==> src/rtl/tqvp_bus_sequencer_pkg.sv <==
// Shared definitions for the TinyQV peripheral bus sequencer: size codes,
// FSM states, the queued command record and the read-data masking helper.
package tqvp_bus_sequencer_pkg;

  localparam logic [1:0] SZ_BYTE = 2'b00;
  localparam logic [1:0] SZ_HALF = 2'b01;
  localparam logic [1:0] SZ_WORD = 2'b10;
  localparam logic [1:0] SZ_IDLE = 2'b11;

  typedef enum logic [1:0] {
    ST_IDLE,
    ST_WRITE,
    ST_READ_WAIT,
    ST_RESP
  } state_e;

  typedef struct packed {
    logic        write;
    logic [1:0]  size;
    logic [5:0]  addr;
    logic [31:0] wdata;
  } cmd_t;

  localparam int CMD_W = $bits(cmd_t);

  // Read data is zero-extended to 32 bits according to the transfer size.
  function automatic logic [31:0] mask_to_size(input logic [1:0] size, input logic [31:0] data);
    logic [31:0] result;
    case (size)
      SZ_BYTE: result = {24'h0, data[7:0]};
      SZ_HALF: result = {16'h0, data[15:0]};
      SZ_WORD: result = data;
      default: result = 32'h0;
    endcase
    return result;
  endfunction

endpackage

==> src/rtl/tqvp_bus_sequencer_if.sv <==
// Command and response channels between a requester (master) and the
// bus sequencer (slave).
interface tqvp_bus_sequencer_if;

  logic        cmd_valid;
  logic        cmd_ready;
  logic        cmd_write;
  logic [1:0]  cmd_size;
  logic [5:0]  cmd_addr;
  logic [31:0] cmd_wdata;

  logic        rsp_valid;
  logic        rsp_ready;
  logic [31:0] rsp_rdata;
  logic        rsp_write;
  logic        rsp_timeout;
  logic        rsp_err;

  modport master (
    output cmd_valid, cmd_write, cmd_size, cmd_addr, cmd_wdata, rsp_ready,
    input  cmd_ready, rsp_valid, rsp_rdata, rsp_write, rsp_timeout, rsp_err
  );

  modport slave (
    input  cmd_valid, cmd_write, cmd_size, cmd_addr, cmd_wdata, rsp_ready,
    output cmd_ready, rsp_valid, rsp_rdata, rsp_write, rsp_timeout, rsp_err
  );

endinterface

==> src/rtl/tqvp_cmd_fifo.sv <==
// Synchronous command FIFO. A simultaneous push and pop succeeds even when
// full (slot is recycled) or empty (write data bypasses to the read port).
module tqvp_cmd_fifo #(
  parameter int DEPTH = 4,
  parameter int WIDTH = 41
) (
  input  logic             clk,
  input  logic             rst_n,
  input  logic             i_push,
  input  logic [WIDTH-1:0] i_wdata,
  input  logic             i_pop,
  output logic [WIDTH-1:0] o_rdata,
  output logic             o_full,
  output logic             o_empty
);

  localparam int AW = (DEPTH > 1) ? $clog2(DEPTH) : 1;

  logic [WIDTH-1:0] r_mem [DEPTH];
  logic [AW:0]      r_wr_ptr;
  logic [AW:0]      r_rd_ptr;
  logic             w_do_push;
  logic             w_do_pop;

  // Pointers carry one extra wrap bit so full and empty are distinguishable.
  assign o_empty   = (r_wr_ptr == r_rd_ptr);
  assign o_full    = (r_wr_ptr[AW] != r_rd_ptr[AW]) &&
                     (r_wr_ptr[AW-1:0] == r_rd_ptr[AW-1:0]);
  assign w_do_push = i_push && (!o_full || i_pop);
  assign w_do_pop  = i_pop && (!o_empty || i_push);
  assign o_rdata   = o_empty ? i_wdata : r_mem[r_rd_ptr[AW-1:0]];

  // NOTE: storage has no reset; the pointers alone define which entries are valid.
  always_ff @(posedge clk) begin
    if (w_do_push) begin
      r_mem[r_wr_ptr[AW-1:0]] <= i_wdata;
    end
  end

  // NOTE: state updates use <= so every flop samples pre-edge values of its peers.
  always_ff @(posedge clk or negedge rst_n) begin
    if (!rst_n) begin
      r_wr_ptr <= '0;
      r_rd_ptr <= '0;
    end else begin
      if (w_do_push) begin
        r_wr_ptr <= r_wr_ptr + 1'b1;
      end
      if (w_do_pop) begin
        r_rd_ptr <= r_rd_ptr + 1'b1;
      end
    end
  end

endmodule

==> src/rtl/tqvp_bus_sequencer.sv <==
// Queues peripheral commands and plays them one at a time onto the TinyQV
// peripheral bus, returning one response per command; also latches user IRQs.
module tqvp_bus_sequencer
  import tqvp_bus_sequencer_pkg::*;
#(
  parameter int DEPTH   = 4,
  parameter int TIMEOUT = 255
) (
  input  logic                       clk,
  input  logic                       rst_n,
  tqvp_bus_sequencer_if.slave        s_bus,
  output logic [5:0]                 address,
  output logic [31:0]                data_in,
  output logic [1:0]                 data_write_n,
  output logic [1:0]                 data_read_n,
  input  logic [31:0]                data_out,
  input  logic                       data_ready,
  input  logic                       user_interrupt,
  output logic                       irq_pending,
  input  logic                       irq_clear,
  output logic                       busy
);

  localparam int             CW        = 10;
  localparam logic [CW-1:0]  WAIT_LAST = CW'(TIMEOUT - 1);

  state_e        r_state;
  state_e        w_next_state;
  cmd_t          w_fifo_wdata;
  cmd_t          w_head;
  logic          w_fifo_full;
  logic          w_fifo_empty;
  logic          w_push;
  logic          w_pop;
  logic          w_rd_done;
  logic          w_rd_expire;
  logic          w_rsp_done;

  logic [5:0]    r_address;
  logic [31:0]   r_data_in;
  logic [1:0]    r_size;
  logic [CW-1:0] r_wait_cnt;
  logic [31:0]   r_rsp_rdata;
  logic          r_rsp_write;
  logic          r_rsp_timeout;
  logic          r_rsp_err;
  logic          r_irq_prev;
  logic          r_irq_pending;

  assign w_fifo_wdata = '{write: s_bus.cmd_write, size: s_bus.cmd_size,
                          addr: s_bus.cmd_addr, wdata: s_bus.cmd_wdata};
  assign w_push       = s_bus.cmd_valid && !w_fifo_full;

  tqvp_cmd_fifo #(
    .DEPTH (DEPTH),
    .WIDTH (CMD_W)
  ) u_cmd_fifo (
    .clk     (clk),
    .rst_n   (rst_n),
    .i_push  (w_push),
    .i_wdata (w_fifo_wdata),
    .i_pop   (w_pop),
    .o_rdata (w_head),
    .o_full  (w_fifo_full),
    .o_empty (w_fifo_empty)
  );

  always_ff @(posedge clk or negedge rst_n) begin
    if (!rst_n) begin
      r_state <= ST_IDLE;
    end else begin
      r_state <= w_next_state;
    end
  end

  // NOTE: every signal gets a default first, so no path can leave one unassigned (latch).
  always_comb begin
    w_next_state = r_state;
    w_pop        = 1'b0;
    w_rd_done    = 1'b0;
    w_rd_expire  = 1'b0;
    w_rsp_done   = 1'b0;
    case (r_state)
      ST_IDLE: begin
        if (!w_fifo_empty) begin
          w_pop = 1'b1;
          if (w_head.size == SZ_IDLE) begin
            w_next_state = ST_RESP;
          end else if (w_head.write) begin
            w_next_state = ST_WRITE;
          end else begin
            w_next_state = ST_READ_WAIT;
          end
        end
      end
      ST_WRITE: begin
        w_next_state = ST_RESP;
      end
      ST_READ_WAIT: begin
        if (data_ready) begin
          w_rd_done    = 1'b1;
          w_next_state = ST_RESP;
        end else if (r_wait_cnt == WAIT_LAST) begin
          w_rd_expire  = 1'b1;
          w_next_state = ST_RESP;
        end
      end
      ST_RESP: begin
        if (s_bus.rsp_ready) begin
          w_rsp_done   = 1'b1;
          w_next_state = ST_IDLE;
        end
      end
      default: begin
        w_next_state = ST_IDLE;
      end
    endcase
  end

  // Strobes decode straight from the state register, so they can never overlap.
  assign data_write_n = (r_state == ST_WRITE)     ? r_size : SZ_IDLE;
  assign data_read_n  = (r_state == ST_READ_WAIT) ? r_size : SZ_IDLE;

  always_ff @(posedge clk or negedge rst_n) begin
    if (!rst_n) begin
      r_address     <= '0;
      r_data_in     <= '0;
      r_size        <= SZ_IDLE;
      r_wait_cnt    <= '0;
      r_rsp_rdata   <= '0;
      r_rsp_write   <= 1'b0;
      r_rsp_timeout <= 1'b0;
      r_rsp_err     <= 1'b0;
    end else begin
      if (w_pop) begin
        r_address <= w_head.addr;
        r_data_in <= w_head.wdata;
        r_size    <= w_head.size;
      end

      if ((r_state == ST_READ_WAIT) && (w_next_state == ST_READ_WAIT)) begin
        r_wait_cnt <= r_wait_cnt + 1'b1;
      end else begin
        r_wait_cnt <= '0;
      end

      if (w_pop && (w_head.size == SZ_IDLE)) begin
        r_rsp_err   <= 1'b1;
        r_rsp_write <= w_head.write;
        r_rsp_rdata <= '0;
      end else if (r_state == ST_WRITE) begin
        r_rsp_write <= 1'b1;
        r_rsp_rdata <= '0;
      end else if (w_rd_done) begin
        r_rsp_write <= 1'b0;
        r_rsp_rdata <= mask_to_size(r_size, data_out);
      end else if (w_rd_expire) begin
        r_rsp_write   <= 1'b0;
        r_rsp_timeout <= 1'b1;
        r_rsp_rdata   <= '0;
      end else if (w_rsp_done) begin
        r_rsp_write   <= 1'b0;
        r_rsp_timeout <= 1'b0;
        r_rsp_err     <= 1'b0;
        r_rsp_rdata   <= '0;
      end
    end
  end

  // A new rising edge outranks a same-cycle clear.
  always_ff @(posedge clk or negedge rst_n) begin
    if (!rst_n) begin
      r_irq_prev    <= 1'b0;
      r_irq_pending <= 1'b0;
    end else begin
      r_irq_prev    <= user_interrupt;
      r_irq_pending <= (user_interrupt && !r_irq_prev) || (r_irq_pending && !irq_clear);
    end
  end

  assign s_bus.cmd_ready   = !w_fifo_full;
  assign s_bus.rsp_valid   = (r_state == ST_RESP);
  assign s_bus.rsp_rdata   = r_rsp_rdata;
  assign s_bus.rsp_write   = r_rsp_write;
  assign s_bus.rsp_timeout = r_rsp_timeout;
  assign s_bus.rsp_err     = r_rsp_err;

  assign address     = r_address;
  assign data_in     = r_data_in;
  assign irq_pending = r_irq_pending;
  assign busy        = !w_fifo_empty || (r_state != ST_IDLE);

endmodule

==> src/flat_wrapper.sv <==
// flat-port wrapper written by rule: the top's interface ports become plain ports
module tqvp_bus_sequencer_flat import tqvp_bus_sequencer_pkg::*;
#(
  parameter int DEPTH   = 4,
  parameter int TIMEOUT = 255
)
  (clk, rst_n, address, data_in, data_write_n, data_read_n, data_out, data_ready, user_interrupt, irq_pending, irq_clear, busy, s_bus_cmd_valid, s_bus_cmd_write, s_bus_cmd_size, s_bus_cmd_addr, s_bus_cmd_wdata, s_bus_rsp_ready, s_bus_cmd_ready, s_bus_rsp_valid, s_bus_rsp_rdata, s_bus_rsp_write, s_bus_rsp_timeout, s_bus_rsp_err);
  tqvp_bus_sequencer_if s_bus_i ();
  input  logic clk;
  input  logic rst_n;
  output logic [5:0] address;
  output logic [31:0] data_in;
  output logic [1:0] data_write_n;
  output logic [1:0] data_read_n;
  input  logic [31:0] data_out;
  input  logic data_ready;
  input  logic user_interrupt;
  output logic irq_pending;
  input  logic irq_clear;
  output logic busy;
  input wire logic [$bits(s_bus_i.cmd_valid)-1:0] s_bus_cmd_valid;
  input wire logic [$bits(s_bus_i.cmd_write)-1:0] s_bus_cmd_write;
  input wire logic [$bits(s_bus_i.cmd_size)-1:0] s_bus_cmd_size;
  input wire logic [$bits(s_bus_i.cmd_addr)-1:0] s_bus_cmd_addr;
  input wire logic [$bits(s_bus_i.cmd_wdata)-1:0] s_bus_cmd_wdata;
  input wire logic [$bits(s_bus_i.rsp_ready)-1:0] s_bus_rsp_ready;
  output wire logic [$bits(s_bus_i.cmd_ready)-1:0] s_bus_cmd_ready;
  output wire logic [$bits(s_bus_i.rsp_valid)-1:0] s_bus_rsp_valid;
  output wire logic [$bits(s_bus_i.rsp_rdata)-1:0] s_bus_rsp_rdata;
  output wire logic [$bits(s_bus_i.rsp_write)-1:0] s_bus_rsp_write;
  output wire logic [$bits(s_bus_i.rsp_timeout)-1:0] s_bus_rsp_timeout;
  output wire logic [$bits(s_bus_i.rsp_err)-1:0] s_bus_rsp_err;
  assign s_bus_i.cmd_valid = s_bus_cmd_valid;
  assign s_bus_i.cmd_write = s_bus_cmd_write;
  assign s_bus_i.cmd_size = s_bus_cmd_size;
  assign s_bus_i.cmd_addr = s_bus_cmd_addr;
  assign s_bus_i.cmd_wdata = s_bus_cmd_wdata;
  assign s_bus_i.rsp_ready = s_bus_rsp_ready;
  assign s_bus_cmd_ready = s_bus_i.cmd_ready;
  assign s_bus_rsp_valid = s_bus_i.rsp_valid;
  assign s_bus_rsp_rdata = s_bus_i.rsp_rdata;
  assign s_bus_rsp_write = s_bus_i.rsp_write;
  assign s_bus_rsp_timeout = s_bus_i.rsp_timeout;
  assign s_bus_rsp_err = s_bus_i.rsp_err;
  tqvp_bus_sequencer #(.DEPTH(DEPTH), .TIMEOUT(TIMEOUT)) u_core (.clk(clk), .rst_n(rst_n), .s_bus(s_bus_i), .address(address), .data_in(data_in), .data_write_n(data_write_n), .data_read_n(data_read_n), .data_out(data_out), .data_ready(data_ready), .user_interrupt(user_interrupt), .irq_pending(irq_pending), .irq_clear(irq_clear), .busy(busy));
endmodule
==> config.mk <==
export PLATFORM = asap7
export DESIGN_NAME = tqvp_bus_sequencer_flat
export DESIGN_NICKNAME = d
export VERILOG_FILES = /design/src/rtl/tqvp_bus_sequencer_pkg.sv /design/src/rtl/tqvp_bus_sequencer_if.sv /design/src/rtl/tqvp_cmd_fifo.sv /design/src/rtl/tqvp_bus_sequencer.sv /design/src/flat_wrapper.sv
export SDC_FILE = /design/constraint.sdc
export NUM_CORES = 1
export LEC_CHECK = 0
export ABC_CLOCK_PERIOD_IN_PS = 1270
export BUFFER_PORTS_ARGS = -buffer_cell BUFx2_ASAP7_75t_R
export CAP_MARGIN = 20
export CORE_MARGIN = 1
export CORE_UTILIZATION = 50
export CORNER = WC
export CTS_CLUSTER_DIAMETER = 40
export DETAILED_ROUTE_END_ITERATION = 10
export PLACE_DENSITY = 0.72
export SETUP_SLACK_MARGIN = 2.0
export SKIP_CTS_REPAIR_TIMING = 1
export SYNTH_ARGS = -nofsm -noshare
export SYNTH_HDL_FRONTEND = slang
export SYNTH_SLANG_ARGS = --single-unit
==> constraint.sdc <==
# times in ps, capacitances in fF
create_clock -name clk -period 1270 [get_ports clk]
set_clock_uncertainty 5 [all_clocks]
set_input_delay 127 -clock clk [delete_from_list [all_inputs] [get_ports clk]]
set_output_delay 127 -clock clk [all_outputs]
set_load 5 [all_outputs]
==> flow_summary.toml, run 1 <==
[routing]
wl_m3_mm = 1.41
wire_per_inst_um = 1.91
drtPass1Iterations = 3
finalWirelength_mm = 3.09
via_count = 11051
wl_m4_um = 340
antenna_left = 0
drcViolationCount = 0
highest_layer = "M5"
wl_m2_mm = 1.23
vias_per_cell = 6.83
drt_iter0_markers = 246

[layout]
regArea_sq_um = 83.8
fillers = 1761
nNetsFinal = 1537
syn_to_final_growth_pct = 12.2
drive_above_1_share_pct = 34.1
diodes = 0
utilization_pct = 56.5
multiInputGateArea_sq_um = 68.2

[global_routing]
globalRoute.totalOverflow = 0
grt_pass1_wl_mm = 4.79
grt_usage_pct = 8.70
grt_max_degree = 111
grt_pass1_vias = 9870

[synthesis]
yosysWarnings = 1
yosys.cell_types.count = 36
syn_avg_cell_area_sq_um = 0.138
syn_inst = 1232
ys_seq_area_share_pct = 49.3
synth.cell_area_sq_um = 170
synth_seq_cells = 259

[setup_path]
cp.required_ps = 1380
reg2regPathDepth = 6
crit_arrival_ps = 832
crit_type = "reg -> reg"
r2r_start = "u_core.u_cmd_fifo.r_rd_ptr[1]"
end_kind = "flip-flop"
cp_max_fo = 43
critPathLaunchType = "flip-flop"
startpoint = "u_core.u_cmd_fifo.r_rd_ptr[1]"

[power_and_ir_drop]
irDropWorstVdd_uv = 2110
clock_power_share_pct = 15.2
swShare_pct = 34.8
switchingPower_mw = 0.344
power_leakage_nw = 1920
internal_power_mw = 0.642
seqPwrFrac_pct = 39.6
p_per_area_mw_per_mm2 = 5170
combPwrFrac_pct = 45.2

[placed_design]
gp_congestion = 0.558
port_buffers = 160
hpwl_mm = 1.95

[floorplanning]
die_area_sq_um = 418
fp-row-count = 68
start_util_pct = 50.3
die_h_um = 20.4
ios = 161
coreArea_sq_um = 338
die_w_um = 20.4

[timing]
report.final.slew_viol_count = 59
tightest_slew_ps = 345
rsz0062_at_grt = "false"
post-route-period-util_pct = 56.8
hold_violations = 0
tns_ps = 0
max_slew_margin_pct = -7.81
setup_viol = 0
holdWs_ps = 5.54
fin_crit_ps = 722
clock.fmax_mhz = 1390

[clock_tree]
clk_latency_ps = 152
htreeDepth = 1
clk_pin_slew_ps = 24
root_buffer = "BUFx4"
clock_sinks = 259
cts_tree = "built"
clockBufferDepth = 3
cts_buffers = 31

[run]
cap_violations = 0

[outcome]
outcome = "finished with violations"
violations = "max-slew violations"

[hold_path]
hold_class = "in -> async"
## critical path, cell delays in order, from the launching register on
cell         delay [ps]
DFFASRHQNx1         111
BUFx2               117
INVx2               158
AO211x2              88
AO221x2             113
AND2x2               58
AO21x1               28
## area by class of cell
cell class	count	area share, %
tap	136	2.08
inverter	166	3.81
multi-input combinational	691	35.7
tie	95	2.18
clock buffer	54	3.93
clock inverter	4	0.145
sequential	259	43.9
timing repair buffer	213	8.24
## power groups by stage
stage          logic (mW)  clock network, mW  registers, mW
2_1_floorplan       0.412                  0          0.388
3_3_place_gp        0.440                  0          0.397
3_5_place_dp        0.444                  0          0.397
4_1_cts             0.446              0.152          0.391
5_1_grt             0.470              0.158          0.396
6_report            0.447              0.150          0.391
## cell families (layout without fill, tap and decap cells)
family	Yosys count	count (layout)	share of synthesized area, %
DFF	259	259	49.3
buffers and inverters	281	437	10.6
and+or+nand+nor	336	336	17.3
AOI/OAI and AO/OA	341	341	21.4
xor gates and xnor gates	14	14	1.35
other	1	95	0.0257
## synth_stat cells, drive strengths merged
master | instances | share of area [%]
AO31 | 1 | 0.14
OA21 | 122 | 7.3
AO211 | 4 | 0.55
OA211 | 79 | 5.4
NOR2 | 84 | 4.3
AOI21 | 2 | 0.14
NAND2 | 169 | 8.7
OR3 | 47 | 2.4
TIEHI | 1 | 0.026
AND4 | 1 | 0.060
OAI21 | 5 | 0.34
OR4 | 3 | 0.18
AND3 | 14 | 0.72
AND2 | 13 | 0.67
AOI221 | 1 | 0.12
AO221 | 2 | 0.18
XOR2 | 8 | 0.76
DFFASRHQN | 95 | 21
INV | 166 | 4.3
OR2 | 3 | 0.15
AO32 | 32 | 2.2
XNOR2 | 6 | 0.58
OA31 | 2 | 0.26
AO22 | 1 | 0.077
BUF | 115 | 6.4
AO21 | 89 | 4.6
AOI22 | 1 | 0.086
OR5 | 2 | 0.14
DFFHQN | 164 | 28
## cells in the final DEF (no fill, tap or decap), drive strengths merged
| cell | count |
|---|---|
| XNOR2 | 6 |
| OR5 | 2 |
| TIEHI | 95 |
| DFFHQN | 164 |
| AND2 | 13 |
| OA21 | 122 |
| AND4 | 1 |
| OR2 | 3 |
| BUF | 267 |
| XOR2 | 8 |
| OA211 | 79 |
| AOI221 | 1 |
| NAND2 | 169 |
| DFFASRHQN | 95 |
| AOI22 | 1 |
| AO32 | 32 |
| OAI21 | 5 |
| AO21 | 89 |
| AO31 | 1 |
| NOR2 | 84 |
| INV | 170 |
| AND3 | 14 |
| AOI21 | 2 |
| AO211 | 4 |
| OR3 | 47 |
| AO221 | 2 |
| AO22 | 1 |
| OR4 | 3 |
| OA31 | 2 |
## path summary, 6_finish.rpt
check | slack [ps] | to
hold / removal | 6 | u_core.s_bus.rsp_rdata[17]
max in group asynchronous | 1022 | u_core.r_size[1]
hold reg to reg | 85 | u_core.s_bus.rsp_timeout
setup reg to reg | 548 | u_core.s_bus.rsp_write
setup / recovery | 548 | u_core.s_bus.rsp_write
min in group clk | 7 | u_core.u_cmd_fifo.r_mem[0][32]
## registers in the layout, indices dropped and copies added, names as in the netlist, 2 cells and up
signal                      cells
u_core.s_bus.rsp_rdata         32
u_core.r_state                  2
u_core.data_in                 32
u_core.r_wait_cnt              10
u_core.r_size                   2
u_core.address                  6
u_core.u_cmd_fifo.r_mem       164
u_core.u_cmd_fifo.r_wr_ptr      3
u_core.u_cmd_fifo.r_rd_ptr      3
## per-stage QoR
stage	cells	cell area, sq um	setup slack (ps)	total power [mW]
final	1618	191	548	0.988
after global routing	1618	191	515	1.02
after CTS	1579	188	546	0.989
after detailed placement	1521	180	552	0.841
after global placement	1521	180	557	0.836
after floorplan	1326	174	830	0.800
## per-layer routing
layer,track usage [%],up-vias
M7,0,-
M6,0,0
M5,2.26,0
M4,2.33,99
M3,16.8,541
M2,21.4,6050
M1,-,4361
(Power assumes the default switching activity.)
==> inputs of run 2 (changes only) <==
--- a/config.mk
+++ b/config.mk
@@ -5,7 +5,8 @@
 export SDC_FILE = /design/constraint.sdc
 export NUM_CORES = 1
 export LEC_CHECK = 0
-export ABC_CLOCK_PERIOD_IN_PS = 1270
+export ABC_AREA = 1
+export ABC_CLOCK_PERIOD_IN_PS = 731
 export BUFFER_PORTS_ARGS = -buffer_cell BUFx2_ASAP7_75t_R
 export CAP_MARGIN = 20
 export CORE_MARGIN = 1
==> constraint.sdc (replaced) <==
# times in ps, capacitances in fF
create_clock -name clk -period 731 [get_ports clk]
set_clock_uncertainty 5 [all_clocks]
set_input_delay 73.1 -clock clk [delete_from_list [all_inputs] [get_ports clk]]
set_output_delay 73.1 -clock clk [all_outputs]
set_load 5 [all_outputs]
==> run 2 against run 1 <==
The flow now finishes without violations. Maximum frequency is 22% higher. Hold slack worse by 0.29 ps. Power grew 77%. Setup slack worse by 410 ps. Sequential share of layout area decreased by 3.1 points. Critical path depth rose by 4. Global-route usage rose by 0.31 points. Clock-buffer cell count rose by 5. Wire length grew 7.4%. Critical endpoint is now u_core.s_bus.rsp_rdata[26]. Largest power group unchanged. Highest routed layer unchanged.
==> flow_summary.toml, run 2 <==
[outcome]
outcome = "completed"

[setup_path]
crit_arrival_ps = 689
worst-path-buf-inv = 2
cp_max_fo = 49
crit_family = "simple AND/OR/NAND/NOR gates"
critPathLaunchType = "flip-flop"
crit_type = "reg -> reg"
cp_slowest_stage_delay_ps = 126
slowest_stage = "DFFASRHQNx1"
end_kind = "flip-flop"
cp.required_ps = 828
cpMostUsedCell = "NAND2x1"
crit_chain = "BUFx6f, NOR2x1, NAND2x1, OAI21x1, NOR2x1, NOR2x2, AOI21x1, BUFx3, NAND2x1, NAND2x1"

[global_routing]
grt_pass1_wl_mm = 5.05
grt_max_degree = 65
grt_usage_pct = 9.02
grt_pass1_vias = 10062
globalRoute.totalOverflow = 0

[synthesis]
yosysMostFrequentCell = "NAND2x1"
synth_top_area_cell = "DFFHQNx1"
synth_seq_cells = 259
synth_top_area_share_pct = 27.7
syn_inst = 1224
yosysWarnings = 1
synth-main-ff-cell = "DFFHQNx1"
syn_avg_cell_area_sq_um = 0.141
synthArstFlopShare_pct = 36.7
yosys.cell_types.count = 29
synth_area_leaders = "DFFHQNx1 28%, DFFASRHQNx1 21%, OAI21x1 12%, NAND2x1 11%, AO21x1 5.1%"
ys_seq_area_share_pct = 48.5
synth_common_cells = "219 x NAND2x1, 173 x OAI21x1, 164 x DFFHQNx1, 118 x INVx1, 100 x AO21x1"
synth.cell_area_sq_um = 173

[routing]
wire_per_inst_um = 1.90
antenna_left = 0
vias_per_cell = 6.71
via_count = 11687
finalWirelength_mm = 3.32
drtPass1Iterations = 4
drcViolationCount = 0
drt_iter0_markers = 275

[clock_tree]
clk_latency_ps = 134
htreeDepth = 2
clock_sinks = 259
root_buffer = "BUFx4"
clk_pin_slew_ps = 21
cts_buffers = 34
cts_tree = "built"
clockBufferDepth = 3

[timing]
setup_viol = 0
setup_slack_ps = 138
clock.fmax_mhz = 1690
fin_crit_ps = 593
report.final.slew_viol_count = 0
post-route-period-util_pct = 81.1
tightest_slew_ps = 247
max_slew_margin_pct = 22.9
rsz0062_at_grt = "false"
tns_ps = 0
hold_violations = 0
holdWs_ps = 5.25

[floorplanning]
coreArea_sq_um = 340
die_w_um = 20.6
fp-row-count = 68
die_h_um = 20.6
ios = 161
die_area_sq_um = 424
start_util_pct = 50.8

[placed_design]
hpwl_mm = 2.12
port_buffers = 160
post-place-ws_ps = 147
dp.cells = 1557
gp_congestion = 0.558
placed_cell_area_sq_um = 188

[layout]
largest_reg_flops = 164
layout_common_cells = "309 x BUFx2, 219 x NAND2x1, 173 x OAI21x1"
fillers = 1805
utilization_pct = 60.4
multiInputGateArea_sq_um = 77.1
final_cells = 1742
syn_to_final_growth_pct = 19.0
diodes = 0
nNetsFinal = 1661
regArea_sq_um = 83.8
final_common_cell = "BUFx2"
drive_above_1_share_pct = 29.8
design_area_sq_um = 206

[power_and_ir_drop]
irDropWorstVdd_uv = 3080
total_power_mw = 1.74
p_per_area_mw_per_mm2 = 8480
power_leakage_nw = 2120

[run]
cap_violations = 0

[hold_path]
hold_class = "in -> reg"
## run 2: layer usage
metal | vias to the layer above | routed length (um) | GRT usage, % | share of wire, %
M1 | 4606 | - | - | -
M2 | 6395 | 1320 | 21.8 | 40
M3 | 568 | 1590 | 17.3 | 48
M4 | 118 | 302 | 2.74 | 9.1
M5 | 0 | 107 | 2.45 | 3.2
M6 | 0 | 0 | 0 | 0
M7 | - | 0 | 0 | 0
## run 2: worst paths after layout
check                                               from                            end  slack [ps]  depth (start not counted)
min                                         data_out[16]     u_core.s_bus.rsp_rdata[16]           5                          5
min reg2reg                u_core.u_cmd_fifo.r_mem[3][1]  u_core.u_cmd_fifo.r_mem[3][1]          70                          1
min in group asynchronous                          rst_n              u_core.data_in[5]          24                          3
max in group asynchronous                          rst_n             u_core.data_in[28]         514                          4
max reg2reg                u_core.u_cmd_fifo.r_rd_ptr[0]     u_core.s_bus.rsp_rdata[26]         138                         10
max                        u_core.u_cmd_fifo.r_rd_ptr[0]     u_core.s_bus.rsp_rdata[26]         138                         10
## run 2: cell type report
class | count | area share (%)
Inverter | 118 | 2.57
Multi-Input combinational cell | 765 | 37.5
Clock inverter | 2 | 0.0851
Sequential cell | 259 | 40.8
Tie cell | 95 | 2.02
Tap cell | 136 | 1.93
Timing Repair Buffer | 308 | 11.2
Clock buffer | 59 | 3.87
## run 2: cell families after synthesis
kind of cell	Yosys count	share of synthesized area, %
AO/OA/AOI/OAI	360	22.6
XOR/XNOR	17	1.59
buffers and inverters	199	6.82
flip-flops	259	48.5
other	1	0.0253
AND/OR/NAND/NOR	388	20.4
## run 2: worst register-to-register path, delay by kind of cell (launching register included)
kind                   cells  stage delay, ps
AOI/OAI and AO/OA          2              43
buffers and inverters      2             166
DFF                        1             126
and+or+nand+nor            6             222
## run 2: report_power, final
| group | internal (mW) | switching (mW) | leakage (nW) |
|---|---|---|---|
| Sequential | 0.591 | 0.102 | 710 |
| Combinational | 0.331 | 0.450 | 1270 |
| Clock | 0.153 | 0.115 | 142 |
| Total | 1.07 | 0.667 | 2120 |
==> inputs of run 3 (changes only) <==
--- a/config.mk
+++ b/config.mk
@@ -6,7 +6,7 @@
 export NUM_CORES = 1
 export LEC_CHECK = 0
 export ABC_AREA = 1
-export ABC_CLOCK_PERIOD_IN_PS = 731
+export ABC_CLOCK_PERIOD_IN_PS = 508
 export BUFFER_PORTS_ARGS = -buffer_cell BUFx2_ASAP7_75t_R
 export CAP_MARGIN = 20
 export CORE_MARGIN = 1
@@ -14,7 +14,7 @@
 export CORNER = WC
 export CTS_CLUSTER_DIAMETER = 40
 export DETAILED_ROUTE_END_ITERATION = 10
-export PLACE_DENSITY = 0.72
+export PLACE_DENSITY = 0.74
 export SETUP_SLACK_MARGIN = 2.0
 export SKIP_CTS_REPAIR_TIMING = 1
 export SYNTH_ARGS = -nofsm -noshare
==> constraint.sdc (replaced) <==
# times in ps, capacitances in fF
create_clock -name clk -period 508 [get_ports clk]
set_clock_uncertainty 5 [all_clocks]
set_input_delay 50.8 -clock clk [delete_from_list [all_inputs] [get_ports clk]]
set_output_delay 50.8 -clock clk [all_outputs]
set_load 5 [all_outputs]
==> run 3 against run 2 <==
Combinational power grew 49%. Via count grew 3.1%. Register-to-register slack lost 120 ps. Power grew 47%. Critical path depth shrank 3. Maximum frequency grew 21%. Critical endpoint is now u_core.u_cmd_fifo.r_mem[1][12]. Sequential share of layout area shrank 1.2 points.
==> flow_summary.toml, run 3 (synthesized netlist as in run 2, its figures left out) <==
[outcome]
outcome = "completed"

[power_and_ir_drop]
irDropWorstVdd_uv = 4190
p_per_area_mw_per_mm2 = 12100
power_leakage_nw = 2230

[hold_path]
whs_path_depth = 6
min_to = "u_core.s_bus.rsp_rdata[21]"
hold_class = "in -> reg"
min_from = "data_out[21]"

[run]
cap_violations = 0

[global_routing]
globalRoute.totalOverflow = 0
grt_usage_pct = 9.15
grt_pass1_wl_mm = 5.15
grt_pass1_vias = 10602
grt_max_degree = 51

[clock_tree]
root_buffer = "BUFx4"
clock_sinks = 259
htreeDepth = 2
cts_buffers = 34
clk_latency_ps = 134
clockBufferDepth = 3
cts_tree = "built"
clk_pin_slew_ps = 23

[timing]
post-route-period-util_pct = 96.4
rsz0062_at_grt = "true"
setup_slack_ps = 18.4
clock.fmax_mhz = 2040
fin_crit_ps = 490
tightest_slew_ps = 153
max_slew_margin_pct = 52.2
tns_ps = 0
hold_violations = 0
setup_viol = 0
holdWs_ps = 7.82
report.final.slew_viol_count = 0

[floorplanning]
start_util_pct = 50.8
coreArea_sq_um = 340
ios = 161
die_area_sq_um = 424
die_h_um = 20.6
die_w_um = 20.6
fp-row-count = 68

[placed_design]
dp.cells = 1572
hpwl_mm = 2.25
post-place-ws_ps = 13.4
gp_congestion = 0.554
port_buffers = 160

[layout]
diodes = 0
nNetsFinal = 1727
drive_above_1_share_pct = 32.7
layout_common_cells = "359 x BUFx2, 219 x NAND2x1, 173 x OAI21x1"
final_common_cell = "BUFx2"
syn_to_final_growth_pct = 22.5
utilization_pct = 62.2
largest_reg_flops = 164
final_cells = 1808

[setup_path]
cp.required_ps = 607
cp_max_fo = 23
r2r_start = "u_core.u_cmd_fifo.r_rd_ptr[1]"
r2r_slack_ps = 18
critPathLaunchType = "flip-flop"
end_kind = "flip-flop"
crit_type = "reg -> reg"
reg2reg_to = "u_core.u_cmd_fifo.r_mem[1][12]"
crit_arrival_ps = 588
reg2regPathDepth = 7

[routing]
antenna_left = 0
via_count = 12049
drt_iter0_markers = 180
finalWirelength_mm = 3.41
drcViolationCount = 0
drtPass1Iterations = 3
wire_per_inst_um = 1.89
vias_per_cell = 6.66
==> run 3: changes by cell type in the layout (fill, tap and decap cells not counted), sizes merged <==
cell,previous run,this run
INV,120,121
BUF,367,432
==> run 3: critical path, stage by stage, from the launching register on <==
cell and delay, ps:
DFFASRHQNx1 107, XNOR2x2 67, NAND2x1 22, OA21x2 50
AND3x1 60, BUFx3 84, NAND2x1 35, OAI21x1 18
==> run 3: per-stage QoR <==
stage	area [sq um]	total power, mW
6_report	212	2.56
5_1_grt	212	2.65
4_1_cts	199	2.54
3_5_place_dp	190	2.15
3_3_place_gp	190	2.14
2_1_floorplan	177	1.96
==> run 3: how the worst max path moves through the flow <==
| stage | cells past startpoint | from | to | slack [ps] |
|---|---|---|---|---|
| after detailed placement | 7 | u_core.r_state[1] | u_core.s_bus.rsp_rdata[27] | 13 |
| after floorplan | 9 | u_core.r_state[0] | u_core.s_bus.rsp_rdata[23] | 49 |
| after global placement | 7 | u_core.r_state[1] | u_core.s_bus.rsp_rdata[27] | 22 |
| after global routing | 4 | u_core.u_cmd_fifo.r_wr_ptr[0] | busy | 0.4 |
| after CTS | 4 | u_core.u_cmd_fifo.r_wr_ptr[0] | busy | 5 |
| final | 7 | u_core.u_cmd_fifo.r_rd_ptr[1] | u_core.u_cmd_fifo.r_mem[1][12] | 18 |
==> run 3: layer usage <==
layer	wire length, um	vias to the layer above	GRT usage [%]
M4	320	109	2.30
M3	1660	633	18.1
M6	0	0	0
M5	115	0	2.51
M7	0	-	0
M1	-	4740	-
M2	1320	6567	21.8
==> run 3: layout make-up <==
type | instances | area, sq um
inverters | 118 | 5.28
clock buffers | 58 | 8.08
repair buffers | 374 | 28.9
fillers | 1737 | 129
flip-flops and latches | 259 | 83.8
well taps | 136 | 3.97
clock inverters | 3 | 0.262
multi-input cells | 765 | 77.1
tie cells | 95 | 4.16
==> run 3: report_power, final <==
part | switching, mW | internal [mW] | total (mW)
sequential | 0.146 | 0.850 | 0.997
clock | 0.167 | 0.228 | 0.396
combinational | 0.659 | 0.503 | 1.16
total | 0.973 | 1.58 | 2.56
